`src/rtl/col_parity_ctrl.sv`:
```
// col_parity_ctrl: sequencer for the column-parity (theta) datapath.
// Phase 1 accumulates row parity for every slice into the parity buffer.
// Phase 2 reads each slice back and writes the transformed slice.
// Optional macro COL_PARITY_ABORT_EN adds the abort input and aborted output.
//
// Ports:
//   clk, rst   clock and synchronous active-high reset
//   start      begins one pass, sampled only in IDLE
//   busy/done  busy outside IDLE, one-cycle done pulse at the end of a pass
//   mem_*      slice address plus read/write strobes to state memory
//   row_sel    5:1 row mux select, always 0..4
//   acc_*      accumulator enable and load (clear) strobe
//   par_*      parity buffer write strobe and index
//   out_sel    output mux select, 1 = transformed slice
//   abort      (optional) abandons a pass in progress
//   aborted    (optional) one-cycle pulse after an abort
module col_parity_ctrl #(
  parameter int DEPTH  = 64,
  parameter int ADDR_W = 6
) (
  input  logic              clk,
  input  logic              rst,
  input  logic              start,
`ifdef COL_PARITY_ABORT_EN
  input  logic              abort,
  output logic              aborted,
`endif
  output logic              busy,
  output logic              done,
  output logic [ADDR_W-1:0] mem_addr,
  output logic              mem_rd,
  output logic              mem_wr,
  output logic [2:0]        row_sel,
  output logic              acc_en,
  output logic              acc_clr,
  output logic              par_wr,
  output logic [ADDR_W-1:0] par_addr,
  output logic              out_sel
);

  typedef enum logic [2:0] {
    IDLE, P_READ, P_ACC, P_STORE, A_READ, A_WRITE, DONE_S
  } state_t;

  localparam logic [ADDR_W-1:0] LAST = ADDR_W'(DEPTH - 1);

  state_t            state;
  logic [ADDR_W-1:0] z;
  logic [2:0]        row;
  logic              abort_hit;

`ifdef COL_PARITY_ABORT_EN
  assign abort_hit = abort && (state != IDLE) && (state != DONE_S);

  always_ff @(posedge clk) begin
    if (rst) aborted <= 1'b0;
    else     aborted <= abort_hit;
  end
`else
  assign abort_hit = 1'b0;
`endif

  always_ff @(posedge clk) begin
    if (rst || abort_hit) begin
      state <= IDLE;
      z     <= '0;
      row   <= '0;
    end else begin
      unique case (state)
        IDLE: begin
          if (start) begin
            state <= P_READ;
            z     <= '0;
          end
        end
        P_READ: begin
          state <= P_ACC;
          row   <= '0;
        end
        P_ACC: begin
          if (row == 3'd4) begin
            row   <= '0;
            state <= P_STORE;
          end else begin
            row <= row + 3'd1;
          end
        end
        P_STORE: begin
          if (z == LAST) begin
            z     <= '0;
            state <= A_READ;
          end else begin
            z     <= z + ADDR_W'(1);
            state <= P_READ;
          end
        end
        A_READ: state <= A_WRITE;
        A_WRITE: begin
          if (z == LAST) begin
            z     <= '0;
            state <= DONE_S;
          end else begin
            z     <= z + ADDR_W'(1);
            state <= A_READ;
          end
        end
        DONE_S:  state <= IDLE;
        default: state <= IDLE;
      endcase
    end
  end

  // All outputs decode registered state only; start never reaches them.
  logic in_mem;
  logic in_par;

  assign in_mem = (state == P_READ) || (state == P_ACC) ||
                  (state == P_STORE) || (state == A_READ) ||
                  (state == A_WRITE);
  assign in_par = (state == P_STORE) || (state == A_READ) ||
                  (state == A_WRITE);

  assign busy     = (state != IDLE);
  assign done     = (state == DONE_S);
  assign mem_addr = in_mem ? z : '0;
  assign mem_rd   = (state == P_READ) || (state == A_READ);
  assign mem_wr   = (state == A_WRITE);
  assign row_sel  = (state == P_ACC) ? row : 3'd0;
  assign acc_en   = (state == P_ACC);
  assign acc_clr  = (state == P_ACC) && (row == 3'd0);
  assign par_wr   = (state == P_STORE);
  assign par_addr = in_par ? z : '0;
  assign out_sel  = (state == A_WRITE);

endmodule

```
`config.mk`:
```
export PLATFORM = asap7
export DESIGN_NAME = col_parity_ctrl
export DESIGN_NICKNAME = d
export VERILOG_FILES = /design/src/rtl/col_parity_ctrl.sv
export SDC_FILE = /design/constraint.sdc
export NUM_CORES = 1
export LEC_CHECK = 0
export ABC_AREA = 1
export BUFFER_PORTS_ARGS = -buffer_cell BUFx3_ASAP7_75t_R
export CORE_UTILIZATION = 45
export CORNER = BC
export CTS_CLUSTER_SIZE = 16
export DETAILED_ROUTE_END_ITERATION = 6
export HOLD_SLACK_MARGIN = 6.0
export PLACE_DENSITY_LB_ADDON = 0.08
export SLEW_MARGIN = 10
export SYNTH_ARGS = -nofsm -noshare
export SYNTH_HDL_FRONTEND = slang
export SYNTH_SLANG_ARGS = --single-unit
```
`constraint.sdc`:
```
# times in ps, capacitances in fF
create_clock -name clk -period 349 [get_ports clk]
set_input_delay 34.9 -clock clk [delete_from_list [all_inputs] [get_ports clk]]
set_output_delay 34.9 -clock clk [all_outputs]
set_load 2 [all_outputs]
```
==> metrics <==
status=complete, no violations; synthesized cell area=15.3 sq um; post-synth top area share=22.8%; CP arrival=218 ps; Worst Setup End Kind=output port; routed len/inst=1.35 um; WHS=14.2 ps; critical path's slowest cell=DFFHQNx1; PortBufs=25; post-synth top area cell=DFFHQNx1; Pleak=11.0 nW; Die Span X=7.84 um; FF-to-FF setup slack=169 ps; Clock Pin Slew Worst Setup and Hold Paths=18 ps; Setup Buffers After CTS=0; CP cell instances=INVx8, NOR2x2, AO21x1, NOR2x1, BUFx3; Synth cell types=25; max_cap viols=0; Yosys reg bits=12; routed wire length=265 um; Max VDD drop=5460 uV; RSZ-0062 raised after global routing=false; pre-CTS setup slack=133 ps; synth top area cells=DFFHQNx1 23%, NOR2x1 18%, NAND2x1 11%; remaining antenna violation count=0; PD cells=11500 mW/mm^2; most common cell after layout, fill and taps aside=NOR2x1; Mean Syn Cell Area=0.114 sq um; number of DRC markers in iteration 0=19; All-Layer GR Usage=5.94%; Fin. Hold Viols=0; DIE HEIGHT=7.84 um; register area share after synthesis=22.8%; Layout area overhead=18.0%; cts repair resizes=0; Worst setup SP type=flip-flop; M3 WL=120 um; Final Skew=1.61 ps; Clk Latency, worst-skew pair=31 ps; Rows=21; diode count=0; most frequent cells in the layout=31 x NOR2x1, 25 x BUFx3, 19 x NAND2x1, 15 x INVx1, 13 x AOI21x1; H-tree lvl count=1; gr ovfl total=0; initial core utilization=46.8%; global-route wire length before repair=457 um; Clock Sinks=12; fin util=55.2%; I/O pin count=26; Final setup viols=0; post-detail-place hpwl=222 um; DR vias/cell=5.36; Syn Inst Count=135; min Tclk post-route=253 ps; CTS root buf=BUFx2; Die ar.=61.4 sq um; fin crit share=72.4%; CTS tree=done; syn nets=138; crit-path max cell delay=73 ps; first-pass detailed-route iteration total=2; Max FO, Critical Path=9; M4 routed WL=20 um; family with the most delay on the worst path=flip-flops; largest net degree at the start of global routing=10; CTS Buf Count=3; slew of the pin with the lowest slew margin=89.0 ps; PnR worst setup slack=96.3 ps; Synth warnings=1; fraction of layout cells with a size suffix above 1=29.9%; nets@finish=158; GPL Wtd Cong=0.512; Crit Path Category=flip-flop to output port; fin. max-slew vios=0; Hold Buf Count CTS=0; WL M2=111 um; residual DRC count=0; highest metal used=M5; worst endpoint required time=314 ps; f_max=3960 MHz; clk buf depth=2; via count=1051; Worst Hold Class=input port to flip-flop; Critical path buffers and inverters=2; Layout fillers=198; Slew headroom=72.2%; CORE AREA=32.8 sq um; vias in the first global route=1070; total negative slack=0 ps
final timing paths:
| kind | from | endpoint | cells after the start |
|---|---|---|---|
| max | state[2]$_SDFFE_PP0P_ | mem_addr[1] | 5 |
| min | rst | z[1]$_SDFFE_PP0P_ | 2 |
| max reg2reg | state[2]$_SDFFE_PP0P_ | z[2]$_SDFFE_PP0P_ | 6 |
| min reg2reg | row[0]$_SDFFE_PP0P_ | row[0]$_SDFFE_PP0P_ | 1 |
stage by stage:
stage          total power, W  area [sq um]  instances
6_report             0.000207          18.1        196
5_1_grt              0.000215          18.1        196
4_1_cts              0.000209          18.1        196
3_5_place_dp         0.000172          17.8        192
3_3_place_gp         0.000171          17.8        192
2_1_floorplan        0.000159          15.3        135
registers in the layout, indices dropped and copies added, names as in the netlist:
| register | count |
|---|---|
| state | 3 |
| z | 6 |
| row | 3 |
layout make-up:
type / count / area, sq um / area share [%]
clock buffers: 4 / 0.335 / 1.85
inverters: 18 / 0.948 / 5.24
well taps: 42 / 1.22 / 6.77
flip-flops and latches: 12 / 3.50 / 19.3
repair buffers: 25 / 2.19 / 12.1
multi-input cells: 95 / 9.90 / 54.7
logic make-up (layout without fill, tap and decap cells):
logic type	count (synthesis)	after routing	share of synthesized area, %
AO/OA/AOI/OAI	27	27	20.2
XOR/XNOR	2	2	2.09
buffers and inverters	28	47	12.6
flip-flops	12	12	22.8
AND/OR/NAND/NOR	66	66	42.3
power by group:
group          internal, W  switching (W)
logic            0.0000345      0.0000643
registers        0.0000589      0.0000118
clock network    0.0000185      0.0000193
per-layer routing:
| layer | GRT usage [%] | up-vias |
|---|---|---|
| M6 | 0 | 0 |
| M1 | - | 449 |
| M2 | 13.1 | 541 |
| M4 | 2.64 | 18 |
| M3 | 11.3 | 43 |
| M5 | 2.09 | 0 |
| M7 | 0 | - |
worst register-to-register path, stage by stage, from the launching register on:
cell and delay, ps:
DFFHQNx1 76, INVx8 18, NAND2x2 17, AOI21x1 18, NOR2x2 22, NAND2x1 11, AOI21x1 9
Yosys cell counts:
library cell	number
BUFx12f	1
NOR2x2	4
OR2x2	1
BUFx4f	1
BUFx2	6
AND3x1	1
AOI211x1	1
AND2x2	2
AOI21x1	13
NAND2x2	3
INVx2	1
DFFHQNx1	12
OAI21x1	8
BUFx3	2
OR4x1	1
NOR2x1	31
NAND3x1	1
INVx4	1
INVx8	1
NOR3x1	3
AO21x1	3
NAND2x1	19
XNOR2x2	2
OA21x2	2
INVx1	15
Note: power is estimated with default switching activity, not from simulation.
